===== config.mk =====
export PLATFORM = ihp-sg13g2
export DESIGN_NAME = host_cmd_gen
export DESIGN_NICKNAME = d
export VERILOG_FILES = /design/src/rtl/host_cmd_pkg.sv /design/src/rtl/host_cmd_gen.sv
export SDC_FILE = /design/constraint.sdc
export NUM_CORES = 1
export LEC_CHECK = 0
export BUFFER_PORTS_ARGS = -buffer_cell sg13g2_buf_2
export CAP_MARGIN = 10
export CORE_MARGIN = 25
export CORE_UTILIZATION = 34
export DETAILED_ROUTE_END_ITERATION = 16
export PLACE_DENSITY_LB_ADDON = 0.2
export SKIP_LAST_GASP = 1
export SLEW_MARGIN = 10
export SYNTH_ARGS = -nofsm -noshare
export SYNTH_HDL_FRONTEND = slang
export SYNTH_SLANG_ARGS = --single-unit

===== constraint.sdc =====
create_clock -name CLK -period 4.22 [get_ports CLK]
set_clock_uncertainty 0.05 [all_clocks]
set_input_delay 0.844 -clock CLK [delete_from_list [all_inputs] [get_ports CLK]]
set_output_delay 0.844 -clock CLK [all_outputs]
set_load 0.005 [all_outputs]

===== src/rtl/host_cmd_pkg.sv =====
// Shared types and frame constants for the host command generator.
// Frame layout helpers keep the byte mux and length decode in one place.
package host_cmd_pkg;

    typedef enum logic [1:0] {
        CMD_WR      = 2'd0,
        CMD_RD      = 2'd1,
        CMD_ALU_OP  = 2'd2,
        CMD_ALU_NOP = 2'd3
    } cmd_type_e;

    typedef enum logic [2:0] {
        ST_IDLE     = 3'd0,
        ST_SEND     = 3'd1,
        ST_GAP      = 3'd2,
        ST_WAIT_RSP = 3'd3
    } state_e;

    localparam logic [7:0] HDR_WR      = 8'hAA;
    localparam logic [7:0] HDR_RD      = 8'hBB;
    localparam logic [7:0] HDR_ALU_OP  = 8'hCC;
    localparam logic [7:0] HDR_ALU_NOP = 8'hDD;

    function automatic logic [2:0] frame_len(input cmd_type_e t);
        logic [2:0] len;
        case (t)
            CMD_WR:     len = 3'd3;
            CMD_RD:     len = 3'd2;
            CMD_ALU_OP: len = 3'd4;
            default:    len = 3'd2;
        endcase
        return len;
    endfunction

    function automatic logic [7:0] frame_byte(
        input cmd_type_e  t,
        input logic [3:0] addr,
        input logic [7:0] data,
        input logic [7:0] opa,
        input logic [7:0] opb,
        input logic [3:0] fun,
        input logic [2:0] idx
    );
        logic [7:0] b;
        b = '0;
        case (t)
            CMD_WR: begin
                case (idx)
                    3'd0:    b = HDR_WR;
                    3'd1:    b = {4'b0, addr};
                    3'd2:    b = data;
                    default: b = '0;
                endcase
            end
            CMD_RD: begin
                case (idx)
                    3'd0:    b = HDR_RD;
                    3'd1:    b = {4'b0, addr};
                    default: b = '0;
                endcase
            end
            CMD_ALU_OP: begin
                case (idx)
                    3'd0:    b = HDR_ALU_OP;
                    3'd1:    b = opa;
                    3'd2:    b = opb;
                    3'd3:    b = {4'b0, fun};
                    default: b = '0;
                endcase
            end
            default: begin
                case (idx)
                    3'd0:    b = HDR_ALU_NOP;
                    3'd1:    b = {4'b0, fun};
                    default: b = '0;
                endcase
            end
        endcase
        return b;
    endfunction

endpackage


===== src/rtl/host_cmd_gen.sv =====
// Host command framer: serialises RF/ALU commands into UART bytes and
// waits (with timeout) for the single-byte response.
module host_cmd_gen
    import host_cmd_pkg::*;
#(
    parameter int unsigned TIMEOUT_CYCLES = 1024
) (
    input  logic       CLK,
    input  logic       RST,
    input  logic       CMD_VALID,
    input  logic [1:0] CMD_TYPE,
    input  logic [3:0] CMD_ADDR,
    input  logic [7:0] CMD_DATA,
    input  logic [7:0] CMD_OPA,
    input  logic [7:0] CMD_OPB,
    input  logic [3:0] CMD_FUN,
    output logic       CMD_READY,
    output logic [7:0] TX_P_DATA,
    output logic       TX_D_VLD,
    input  logic       TX_BUSY,
    input  logic [7:0] RX_P_DATA,
    input  logic       RX_D_VLD,
    output logic [7:0] RSP_DATA,
    output logic       RSP_VALID,
    output logic       RSP_TIMEOUT,
    output logic       CMD_DONE
);

    localparam logic [15:0] TMO_LAST = 16'(TIMEOUT_CYCLES - 1);

    state_e     state_q, state_n;
    logic [2:0] idx_q, idx_n;
    logic [15:0] cnt_q, cnt_n;
    cmd_type_e  type_q, type_n;
    logic [3:0] addr_q, addr_n;
    logic [7:0] data_q, data_n;
    logic [7:0] opa_q, opa_n;
    logic [7:0] opb_q, opb_n;
    logic [3:0] fun_q, fun_n;

    logic       ready_n, tx_vld_n, rsp_vld_n, tmo_n, done_n;
    logic [7:0] tx_data_n, rsp_data_n;

    always_comb begin
        state_n    = state_q;
        idx_n      = idx_q;
        cnt_n      = cnt_q;
        type_n     = type_q;
        addr_n     = addr_q;
        data_n     = data_q;
        opa_n      = opa_q;
        opb_n      = opb_q;
        fun_n      = fun_q;
        rsp_data_n = RSP_DATA;
        rsp_vld_n  = 1'b0;
        tmo_n      = 1'b0;
        done_n     = 1'b0;

        case (state_q)
            ST_IDLE: begin
                if (CMD_VALID && CMD_READY) begin
                    type_n  = cmd_type_e'(CMD_TYPE);
                    addr_n  = CMD_ADDR;
                    data_n  = CMD_DATA;
                    opa_n   = CMD_OPA;
                    opb_n   = CMD_OPB;
                    fun_n   = CMD_FUN;
                    idx_n   = '0;
                    state_n = ST_SEND;
                end
            end
            ST_SEND: begin
                if (TX_D_VLD && !TX_BUSY) begin
                    idx_n   = idx_q + 3'd1;
                    state_n = ST_GAP;
                    // Write completion pulse is registered here so it shows
                    // during the closing GAP cycle, not after it.
                    if (type_q == CMD_WR && idx_n == frame_len(type_q))
                        done_n = 1'b1;
                end
            end
            ST_GAP: begin
                if (idx_q < frame_len(type_q)) begin
                    state_n = ST_SEND;
                end else if (type_q == CMD_WR) begin
                    state_n = ST_IDLE;
                end else begin
                    cnt_n   = '0;
                    state_n = ST_WAIT_RSP;
                end
            end
            ST_WAIT_RSP: begin
                if (RX_D_VLD) begin
                    rsp_data_n = RX_P_DATA;
                    rsp_vld_n  = 1'b1;
                    done_n     = 1'b1;
                    state_n    = ST_IDLE;
                end else if (cnt_q == TMO_LAST) begin
                    tmo_n   = 1'b1;
                    done_n  = 1'b1;
                    state_n = ST_IDLE;
                end else begin
                    cnt_n = cnt_q + 16'd1;
                end
            end
            default: begin
                state_n = ST_IDLE;
            end
        endcase

        ready_n   = (state_n == ST_IDLE);
        tx_vld_n  = (state_n == ST_SEND);
        tx_data_n = tx_vld_n ? frame_byte(type_n, addr_n, data_n, opa_n, opb_n, fun_n, idx_n)
                             : '0;
    end

    always_ff @(posedge CLK or negedge RST) begin
        if (!RST) begin
            state_q     <= ST_IDLE;
            idx_q       <= '0;
            cnt_q       <= '0;
            type_q      <= CMD_WR;
            addr_q      <= '0;
            data_q      <= '0;
            opa_q       <= '0;
            opb_q       <= '0;
            fun_q       <= '0;
            CMD_READY   <= 1'b1;
            TX_D_VLD    <= 1'b0;
            TX_P_DATA   <= '0;
            RSP_DATA    <= '0;
            RSP_VALID   <= 1'b0;
            RSP_TIMEOUT <= 1'b0;
            CMD_DONE    <= 1'b0;
        end else begin
            state_q     <= state_n;
            idx_q       <= idx_n;
            cnt_q       <= cnt_n;
            type_q      <= type_n;
            addr_q      <= addr_n;
            data_q      <= data_n;
            opa_q       <= opa_n;
            opb_q       <= opb_n;
            fun_q       <= fun_n;
            CMD_READY   <= ready_n;
            TX_D_VLD    <= tx_vld_n;
            TX_P_DATA   <= tx_data_n;
            RSP_DATA    <= rsp_data_n;
            RSP_VALID   <= rsp_vld_n;
            RSP_TIMEOUT <= tmo_n;
            CMD_DONE    <= done_n;
        end
    end

endmodule


==> results.md, run 1 <==
- CP max stage delay: between 200 and 250 ps
- Power Total: 0.00301 W
- Largest cells by area after synthesis: dfrbpq_1, mux2_1, o21ai_1, a21oi_1, nand3_1
- Failing checks: fanout limit
- Crit path required time: 4340 ps
- Crit path max-delay family: buffers and inverters
- Peak Freq: 438 MHz
- Post-detail-place hpwl: 11700 um
- Leak Pwr: 767 nW
- Worst endpoint data arrival time: 2400 ps
- Routed wire length: 14900 um
- Power Dens Cells: 356 nW/um^2
- DIE WIDTH: 194 um
- Complex-gate fraction of the synthesized area: 15.4%
- Synth warn: 1
- Cell Chain, Critical Path: buf_2, nand2b_1, nor2_2, buf_1, buf_1, buf_1, mux2_1, and2_1, a221oi_1, a21oi_1
- First-pass GRT wire length: between 20000 and 25000 um
- Post-cts repair resize count: 0
- Leading cell types in the layout, fill and taps excluded: dfrbpq_1, buf_2, o21ai_1, mux2_1, a21oi_1
- Distinct cell type count of the synthesized netlist: 30
- Max-fanout violation count: 1
- DIE AREA: 37600 sq um
- Slew HR: 81.7%
- # H-tree levels: 4
- Total GRT Usage: 5.51%
- Placed insts: 473
- Pin count of the biggest net entering global routing: 17
- CTS Sinks: 76
- Setup TNS Final: 0 ps
- RSZ-0062 raised after global routing: false
- Nets@finish: 539
- Share of post-route cells with drive strength above 1: 18.8%
- Final worst slack: ~1900 ps
- Fin crit share: 54.2%
- Metal3 Use GR: 9.51%
- Setup Viol. Count Final: 0
- Avg Cell Area, Syn: 18.0 sq um
- Tap Cells: 0
- Seq cells post-synth: 76
- Main combinational cell family by area after synthesis: simple AND/OR/NAND/NOR gates
- Post-synthesis sequential area ratio: roughly 53%
- Crit end category: flip-flop
- # rows: 37
- Area grow syn2layout: 20.3%
- Synth Net Count: about 440
- Largest area contributor in the netlist: dfrbpq_1
- Ports: between 60 and 70
- Initial Utilization: 35.1%
- Initial DRC Count: 216
- DRC errors left: 0
- ANT cells: 0
- Crit path time final: 2290 ps
- Busiest grt layer: Metal2
- XOR/XNOR Fraction of Synth Area: 0%
- CP bufs+invs: 4
- Mapped cell area: 7030 sq um
- Hold_buf cts: 0
- Post-synthesis simple-gate area fraction: roughly 18%
- Initial antenna violation count: 0
- Die Y: slightly below 200 um
- Via/cell ratio: approximately 6.5
- Final Hold Fails: 0
- Vias: 3215
- Max clock buf depth: 2
- Fin cells: 494
- CTS tree: built
- Yosys top cell area share: 53.0%
- Initial DRT Pass Iterations: 4
- Antenna-violating nets left: 0
- Critical Setup Path Class: primary input to flip-flop
- Mapped Cells: 391
- Most used cell, CP: buf_1
- Status: complete, but fails checks
- Slowest cell on the critical path: buf_1
- Core area: 20000 sq um
- Postcts setup bufs: 0
- Number of I/O port buffers: 67
- TritonCTS buffer count: 17
- GR Util Metal2: 12.8%
- GRT Residual Overflow: 0
- Mux share of post-synthesis cell area: 9.81%
- CP max FO: 8
- Maximum vdd drop: 4.46 mV
- Root Buffer: buf_8
- WL per Instance: approximately 30 um
- Synth Flop Type: dfrbpq_1
- Clock Latency Late Sink: 300 ps
- Max-Cap Viols: 0
- Pins Over Slew Limit: 0
- Most common cell after layout, fill and taps aside: dfrbpq_1
- Metal4 usage: 0.0720%
- Post-place setup slack: 1640 ps
- Final RePlAce weighted congestion: 0.499
- Clock slew at reported path FFs: 30 ps
- Vias in the first global route: 3425
- Setup crit start kind: primary input
- Hold crit path type: flip-flop to flip-flop
- Least-Margin Pin Slew: 458 ps
## power by group
group | switching (W) | internal [W]
combinational | 0.000432 | 0.000342
clock | 0.000231 | 0.000569
sequential | 0.0000868 | 0.00135
## synthesized netlist by cell type, types with 8 or more instances
cell / instances
a21oi_1: 36
a221oi_1: 10
a22oi_1: 9
and2_1: 14
buf_1: 9
dfrbpq_1: 76
inv_1: 16
mux2_1: 38
nand2_1: 17
nand2b_1: 8
nand3_1: 18
nor2_1: 20
nor2b_1: 13
nor3_1: 8
o21ai_1: 48
or2_1: 8
## sequential cells by signal, indices dropped and copies added (netlist names)
register     count
TX_P_DATA        8
idx_q            3
state_q          2
opb_q            8
data_q           8
type_q           2
RSP_VALID        1
addr_q           4
cnt_q           16
CMD_READY        1
CMD_DONE         1
TX_D_VLD         1
RSP_DATA         8
fun_q            4
opa_q            8
RSP_TIMEOUT      1
## worst reg2reg max path, stage delays in order, from the launching register on
cell and delay, ps:
dfrbpq_1 200, nand2b_1 220, nor2_2 110, buf_1 220, buf_1 240, buf_1 220, mux2_1 220, and2_1 80
a221oi_1 120, a21oi_1 90
## metal layers
layer / share of wire (%) / vias to the layer above / routed length [um]
Metal1: - / 1677 / -
Metal2: 48 / 1467 / 7190
Metal3: 49 / 71 / 7360
Metal4: 2.2 / 0 / 323
Metal5: 0 / - / 0
## worst paths after layout
kind,startpoint,end,slack [ps],cells past startpoint
max in group asynchronous,RST,addr_q[2],2450,5
worst max-delay path,CMD_VALID,TX_P_DATA[2],1930,10
worst min register to register,cnt_q[15],cnt_q[15],250,1
worst max register to register,CMD_READY,TX_P_DATA[2],2310,9
min in group asynchronous,RST,cnt_q[5],760,1
worst min-delay path,cnt_q[15],cnt_q[15],250,1
## area by class of cell
cell class | count | area [sq um]
multi-input cells | 281 | 3030
inverters | 16 | 87.1
flip-flops and latches | 76 | 3720
clock buffers | 17 | 749
clock inverters | 4 | 21.8
fillers | 1248 | 11600
repair buffers | 100 | 847
## stage by stage
stage	hold WS (ps)	instance area (sq um)	util (%)
3_5_place_dp	245	7680	38.4
2_1_floorplan	222	7030	-
6_report	252	8460	42.3
5_1_grt	270	8460	42.3
3_3_place_gp	242	7680	38.4
4_1_cts	254	8460	42.3
## cells by family after synthesis
kind of cell | count (synthesis)
DFF | 76
buffers and inverters | 34
AOI/OAI and AO/OA | 109
muxes | 38
and+or+nand+nor | 134
(Power assumes the default switching activity.)
==> inputs of run 2 (changes only) <==
==> constraint.sdc (replaced) <==
create_clock -name CLK -period 2.1 [get_ports CLK]
set_clock_uncertainty 0.05 [all_clocks]
set_input_delay 0.42 -clock CLK [delete_from_list [all_inputs] [get_ports CLK]]
set_output_delay 0.42 -clock CLK [all_outputs]
set_load 0.005 [all_outputs]
==> run 2 against run 1 <==
Net effect: the run still ends with fanout limit unresolved; register-to-register slack got worse by 1900 ps; worst hold slack got worse by 6.8 ps; cell area rose by 0.36%; total power rose by 100%; global-route usage rose by 0.19 points; first-iteration DRC count fell by 25%; combinational power rose by 100%; critical path depth fell by 3; flip-flop and latch count did not move; clock power rose by 100%; largest power group unchanged.
==> results.md, run 2 (synthesis gave the netlist of run 1 again) <==
- DRC errors left: 0 (unchanged)
- Area grow syn2layout: 20.7% (was 20.3%)
- Max reg flops: 16 (unchanged)
- Total GRT Usage: 5.71% (was 5.51%)
- Largest Register: cnt_q (unchanged)
- Gate power share: 25.7% (about the same)
- WL per Instance: 30.6 um (was 30.1 um)
- Crit path time final: 1720 ps
- Leading cell types in the layout, fill and taps excluded: dfrbpq_1, buf_2, o21ai_1, mux2_1 (was dfrbpq_1, buf_2, o21ai_1, mux2_1, a21oi_1)
- Final Hold Fails: 0 (unchanged)
- Placed cell areas: 7710 sq um (was 7680 sq um)
- CP max FO: 8 (unchanged)
- GRT Residual Overflow: 0 (unchanged)
- Via/cell ratio: 6.49 (was 6.51)
- Number of I/O port buffers: 67 (unchanged)
- CTS Sinks: 76 (unchanged)
- WHS Path Cells: 1 (unchanged)
- RSZ-0062 raised after global routing: false (unchanged)
- Fin crit share: between 80 and 90%
- Post-detail-place hpwl: 11900 um (was 11700 um)
- Internal power: 0.00455 W (was 0.00226 W)
- Net Sw Frac: 25.4% (was 24.9%)
- Nets@finish: 543 (was 539)
- Reg2reg end: TX_P_DATA[6] (was TX_P_DATA[2])
- CTS tree: built (unchanged)
- Power Dens Cells: 718 nW/um^2 (was 356 nW/um^2)
- Peak Freq: 580 MHz
- Setup TNS Final: 0 ps (unchanged)
- Least-Margin Pin Slew: 382 ps (was 458 ps)
- Min-Delay Startpoint: cnt_q[15] (unchanged)
- Share of post-route cells with drive strength above 1: 18.9% (was 18.8%)
- Worst reg2reg setup slack: 380 ps (was 2310 ps)
- Final RePlAce weighted congestion: 0.506 (was 0.499)
- Switching power: 0.00154 W (was 0.000750 W)
- Setup Viol. Count Final: 0 (unchanged)
- Crit path required time: 2230 ps (was 4340 ps)
- Vias: 3230 (was 3215)
- Register area: 3720 sq um (unchanged)
- Hold crit path type: flip-flop to flip-flop (unchanged)
- Initial DRT Pass Iterations: 4 (unchanged)
- Most common cell after layout, fill and taps aside: dfrbpq_1 (unchanged)
- Worst hold endpoint: cnt_q[15] (unchanged)
- Crit end category: flip-flop (unchanged)
- # rows: 37 (unchanged)
- ANT cells: 0 (unchanged)
- Ports: 68 (unchanged)
- Core area: 20000 sq um (unchanged)
- First-pass GRT wire length: 23600 um (was 23000 um)
- Sequential power share: 47.6% (was 47.7%)
- Antenna-violating nets left: 0 (unchanged)
- Worst endpoint data arrival time: 1850 ps (was 2400 ps)
- Die Y: 194 um (unchanged)
- Clock slew at reported path FFs: 30 ps (about the same)
- TritonCTS buffer count: 17 (unchanged)
- DIE AREA: 37600 sq um (unchanged)
- # H-tree levels: 4 (unchanged)
- Hold_buf cts: 0 (unchanged)
- Max-fanout violation count: 1 (unchanged)
- Status: complete, but fails checks (unchanged)
- Max clock buf depth: 2 (unchanged)
- Initial antenna violation count: 0 (unchanged)
- Root Buffer: buf_8 (unchanged)
- Clock Latency Late Sink: 300 ps (about the same)
- Tap Cells: 0 (unchanged)
- Maximum vdd drop: 16.1 mV (was 4.46 mV)
- Routed wire length: 15200 um (was 14900 um)
- Postcts setup bufs: 0 (unchanged)
- Fillcell total: 1214 (was 1248)
- R2r startpoint: state_q[0] (was CMD_READY)
- Pin count of the biggest net entering global routing: 17 (unchanged)
- Initial Utilization: 35.1% (unchanged)
- R2R depth: 7 (was 9)
- Critical Setup Path Class: flip-flop to flip-flop (was primary input to flip-flop)
- Clock share of power: 26.6% (about the same)
- Max-Cap Viols: 0 (unchanged)
- Failing checks: fanout limit (unchanged)
- Pins Over Slew Limit: 0 (unchanged)
- Initial DRC Count: 161 (was 216)
- Area of the multi-input gates: 3030 sq um (unchanged)
- Vias in the first global route: 3459 (was 3425)
- Post-cts repair resize count: 0 (unchanged)
- Leak Pwr: 773 nW (was 767 nW)
- Slew HR: 84.8% (was 81.7%)
- DIE WIDTH: 194 um (unchanged)
- Fin Hold WS: 245 ps (was 252 ps)
- Post-route cell area: 8490 sq um (was 8460 sq um)
- Setup crit start kind: flip-flop (was primary input)
## run 2: critical path, cell delays in order (launching register included)
cell and delay (ps):
dfrbpq_1 200, buf_1 170, nand2b_1 240, o21ai_1 210, o21ai_1 260, and2_1 190, a221oi_1 180, a21oi_1 90
## run 2: power groups by stage
stage                     clock (W)  sequential [W]  combinational [W]
after floorplan                   0         0.00285            0.00112
after global routing        0.00171         0.00295            0.00175
final                       0.00162         0.00290            0.00157
after global placement            0         0.00292            0.00156
after detailed placement          0         0.00292            0.00157
after CTS                   0.00165         0.00291            0.00158
## run 2: worst max path at each step
stage,start,to,slack (ps),cells after the start
after floorplan,TX_BUSY,TX_P_DATA[3],590,7
after global placement,TX_BUSY,TX_P_DATA[5],320,8
after detailed placement,TX_BUSY,TX_P_DATA[5],260,8
after CTS,state_q[0],TX_P_DATA[6],400,7
after global routing,idx_q[0],TX_P_DATA[1],270,7
final,state_q[0],TX_P_DATA[6],380,7
## run 2: through the flow
step                setup WS [ps]  power [W]  utilization (%)  cells
finish                        376    0.00609             42.4    498
global route                  272    0.00641             42.4    498
CTS                           397    0.00614             42.4    498
detailed placement            261    0.00449             38.6    477
global placement              319    0.00448             38.6    477
floorplan                     591    0.00397                -    391
## run 2: cell type report
class / count / share of cell area, %
clock buffers: 17 / 8.83
repair buffers: 104 / 10.3
inverters: 16 / 1.03
flip-flops and latches: 76 / 43.9
clock inverters: 4 / 0.257
multi-input cells: 281 / 35.7
## run 2: routing by layer
layer,track usage (%),up-vias,routed length [um]
Metal1,-,1679,-
Metal2,12.9,1475,7380
Metal3,10.2,76,7500
Metal4,0.0720,0,332
Metal5,0,-,0
==> inputs of run 3 (changes only) <==
==> constraint.sdc (replaced) <==
create_clock -name CLK -period 1.55 [get_ports CLK]
set_clock_uncertainty 0.05 [all_clocks]
set_input_delay 0.31 -clock CLK [delete_from_list [all_inputs] [get_ports CLK]]
set_output_delay 0.31 -clock CLK [all_outputs]
set_load 0.005 [all_outputs]
==> run 3 against run 2 <==
Net effect: the flow still finishes with violations (fanout limit); combinational power up 44%; utilization up 1.4 points; register-to-register slack worse by 290 ps; clock power up 35%; global-route usage about the same; die area unchanged; maximum frequency up 18%; first-iteration DRC count up 8.7%; total power up 38%; routed wire length up 1.1%; sequential share of layout area down 1.4 points; critical endpoint is now TX_P_DATA[4].
==> results.md, run 3 (synthesis gave the netlist of run 1 again) <==
- Status: complete, but fails checks (unchanged)
- Failing checks: fanout limit (unchanged)
- Share of post-route cells with drive strength above 1: 20.8% (was 18.9%)
- CP max FO: 8 (unchanged)
- Vias in the first global route: 3485 (was 3459)
- Vias: 3294 (was 3230)
- Fillcell total: 1215 (was 1214)
- Final Hold Fails: 0 (unchanged)
- Initial Utilization: 35.1% (unchanged)
- Ports: 68 (unchanged)
- RSZ-0062 raised after global routing: false (unchanged)
- Setup crit start kind: flip-flop (unchanged)
- Leading cell types in the layout, fill and taps excluded: dfrbpq_1, buf_2, buf_1, o21ai_1, mux2_1 (was dfrbpq_1, buf_2, o21ai_1, mux2_1)
- Crit end category: flip-flop (unchanged)
- DRC errors left: 0 (unchanged)
- Via/cell ratio: 6.27 (was 6.49)
- Area grow syn2layout: 24.8% (was 20.7%)
- Register area: 3720 sq um (unchanged)
- # rows: 37 (unchanged)
- Crit path time final: 1460 ps (was 1720 ps)
- Power Dens Cells: 956 nW/um^2 (was 718 nW/um^2)
- Area of the multi-input gates: 3030 sq um (about the same)
- Crit path max-delay family: simple AND/OR/NAND/NOR gates (was compound AO/OA/AOI/OAI gates)
- Final worst slack: 86.1 ps (was 376 ps)
- Initial DRC Count: 175 (was 161)
- Number of I/O port buffers: 67 (unchanged)
- Max-fanout violation count: 1 (unchanged)
- Power Total: 0.00839 W (was 0.00609 W)
- CTS Sinks: 76 (unchanged)
- Post-place setup slack: 35.7 ps (was 261 ps)
- Postcts setup bufs: 0 (unchanged)
- ANT cells: 0 (unchanged)
- Initial DRT Pass Iterations: 4 (unchanged)
- Antenna-violating nets left: 0 (unchanged)
- Max reg flops: 16 (unchanged)
- CP bufs+invs: 2 (was 1)
- Die Y: 194 um (unchanged)
- Least-Margin Pin Slew: 329 ps (was 382 ps)
- Core area: 20000 sq um (unchanged)
- Clock Latency Late Sink: 300 ps (about the same)
- Post-route cell area: 8770 sq um (was 8490 sq um)
- CP max stage delay: 250 ps (was 260 ps)
- WL per Instance: 29.3 um (was 30.6 um)
- GRT Residual Overflow: 0 (unchanged)
- Post-detail-place hpwl: 12300 um (was 11900 um)
- Largest Register: cnt_q (unchanged)
- Total GRT Usage: 5.69% (was 5.71%)
- CTS tree: built (unchanged)
- Peak Freq: 683 MHz (was 580 MHz)
- Crit path required time: 1680 ps (was 2230 ps)
- Pin count of the biggest net entering global routing: 17 (unchanged)
- Critical Setup Path Class: flip-flop to flip-flop (unchanged)
- DIE WIDTH: 194 um (unchanged)
- Cell Chain, Critical Path: or2_1, nor2_2, buf_2, buf_1, mux2_1, a22oi_1, or2_1, a21oi_1 (was buf_1, nand2b_1, o21ai_1, o21ai_1, and2_1, a221oi_1, a21oi_1)
- Most used cell, CP: or2_1 (was o21ai_1)
- Routed wire length: 15400 um (was 15200 um)
- TritonCTS buffer count: 17 (unchanged)
- DIE AREA: 37600 sq um (unchanged)
- Pins Over Slew Limit: 0 (unchanged)
- Initial antenna violation count: 0 (unchanged)
- First-pass GRT wire length: 23700 um (was 23600 um)
- Max clock buf depth: 2 (unchanged)
- # H-tree levels: 4 (unchanged)
- Most common cell after layout, fill and taps aside: dfrbpq_1 (unchanged)
- Maximum vdd drop: 18.3 mV (was 16.1 mV)
- Tap Cells: 0 (unchanged)
- Worst endpoint data arrival time: 1590 ps (was 1850 ps)
- Slew HR: 86.9% (was 84.8%)
- Hold crit path type: primary input to flip-flop (was flip-flop to flip-flop)
- Root Buffer: buf_8 (unchanged)
- Placed cell areas: 7990 sq um (was 7710 sq um)
- Max-Cap Viols: 0 (unchanged)
- Slowest cell on the critical path: dfrbpq_1 (was o21ai_1)
- Setup Viol. Count Final: 0 (unchanged)
- Fin crit share: 94.4% (was 82.1%)
- Nets@finish: 570 (was 543)
- Clock slew at reported path FFs: 30 ps (about the same)
- Fin Hold WS: 150 ps (was 245 ps)
- Leak Pwr: 757 nW (was 773 nW)
- Final RePlAce weighted congestion: 0.536 (was 0.506)
==> run 3: cell types whose count changed in the layout (fill, tap and decap cells not counted), sizes merged <==
cell and delta:
buf +27
==> run 3: timing repair <==
item | 4_1_cts | 5_1_grt
resized for setup | 0 | 4
hold endpoints to repair | 0 | 0
setup endpoints to repair | 0 | 6
hold buffers | 0 | 0
==> run 3: path summary, 6_finish.rpt <==
check / from / endpoint / slack (ps) / depth (start not counted)
max in group asynchronous: RST / cnt_q[3] / 840 / 3
min in group asynchronous: RST / type_q[0] / 240 / 1
worst max-delay path: state_q[1] / TX_P_DATA[4] / 90 / 8
worst max register to register: state_q[1] / TX_P_DATA[4] / 90 / 8
worst min register to register: cnt_q[8] / cnt_q[8] / 250 / 1
worst min-delay path: CMD_OPA[1] / opa_q[1] / 150 / 2
==> run 3: cell type report <==
| class | instances | area share (%) |
|---|---|---|
| Sequential cell | 76 | 42.4 |
| Multi-Input combinational cell | 281 | 34.6 |
| Timing Repair Buffer | 131 | 13.2 |
| Clock inverter | 4 | 0.248 |
| Inverter | 16 | 0.993 |
| Clock buffer | 17 | 8.54 |
==> run 3: metrics by stage <==
stage / cells / setup TNS (ps) / util, %
finish: 525 / 0 / 43.9
global route: 525 / 0 / 43.9
CTS: 525 / 0 / 43.8
detailed placement: 504 / 0 / 39.9
global placement: 504 / -11.2 / 39.9
floorplan: 391 / 0 / -
==> run 3: worst register-to-register path: cells and delay by family (launching register included) <==
family          cells  stage delay (ps)
mux                 1              200
simple gates        3              420
buf+inv             2              300
compound gates      2              130
flops               1              250
==> run 3: where the power goes <==
group	internal, W	switching, W
clock network	0.00155	0.000644
logic	0.00103	0.00123
registers	0.00367	0.000260
total	0.00626	0.00213
==> run 3: per-layer routing <==
layer | up-vias | wire length (um) | track usage, %
Metal1 | 1737 | - | -
Metal2 | 1497 | 7630 | 13.4
Metal3 | 60 | 7440 | 9.68
Metal4 | 0 | 315 | 0.108
Metal5 | - | 0 | 0
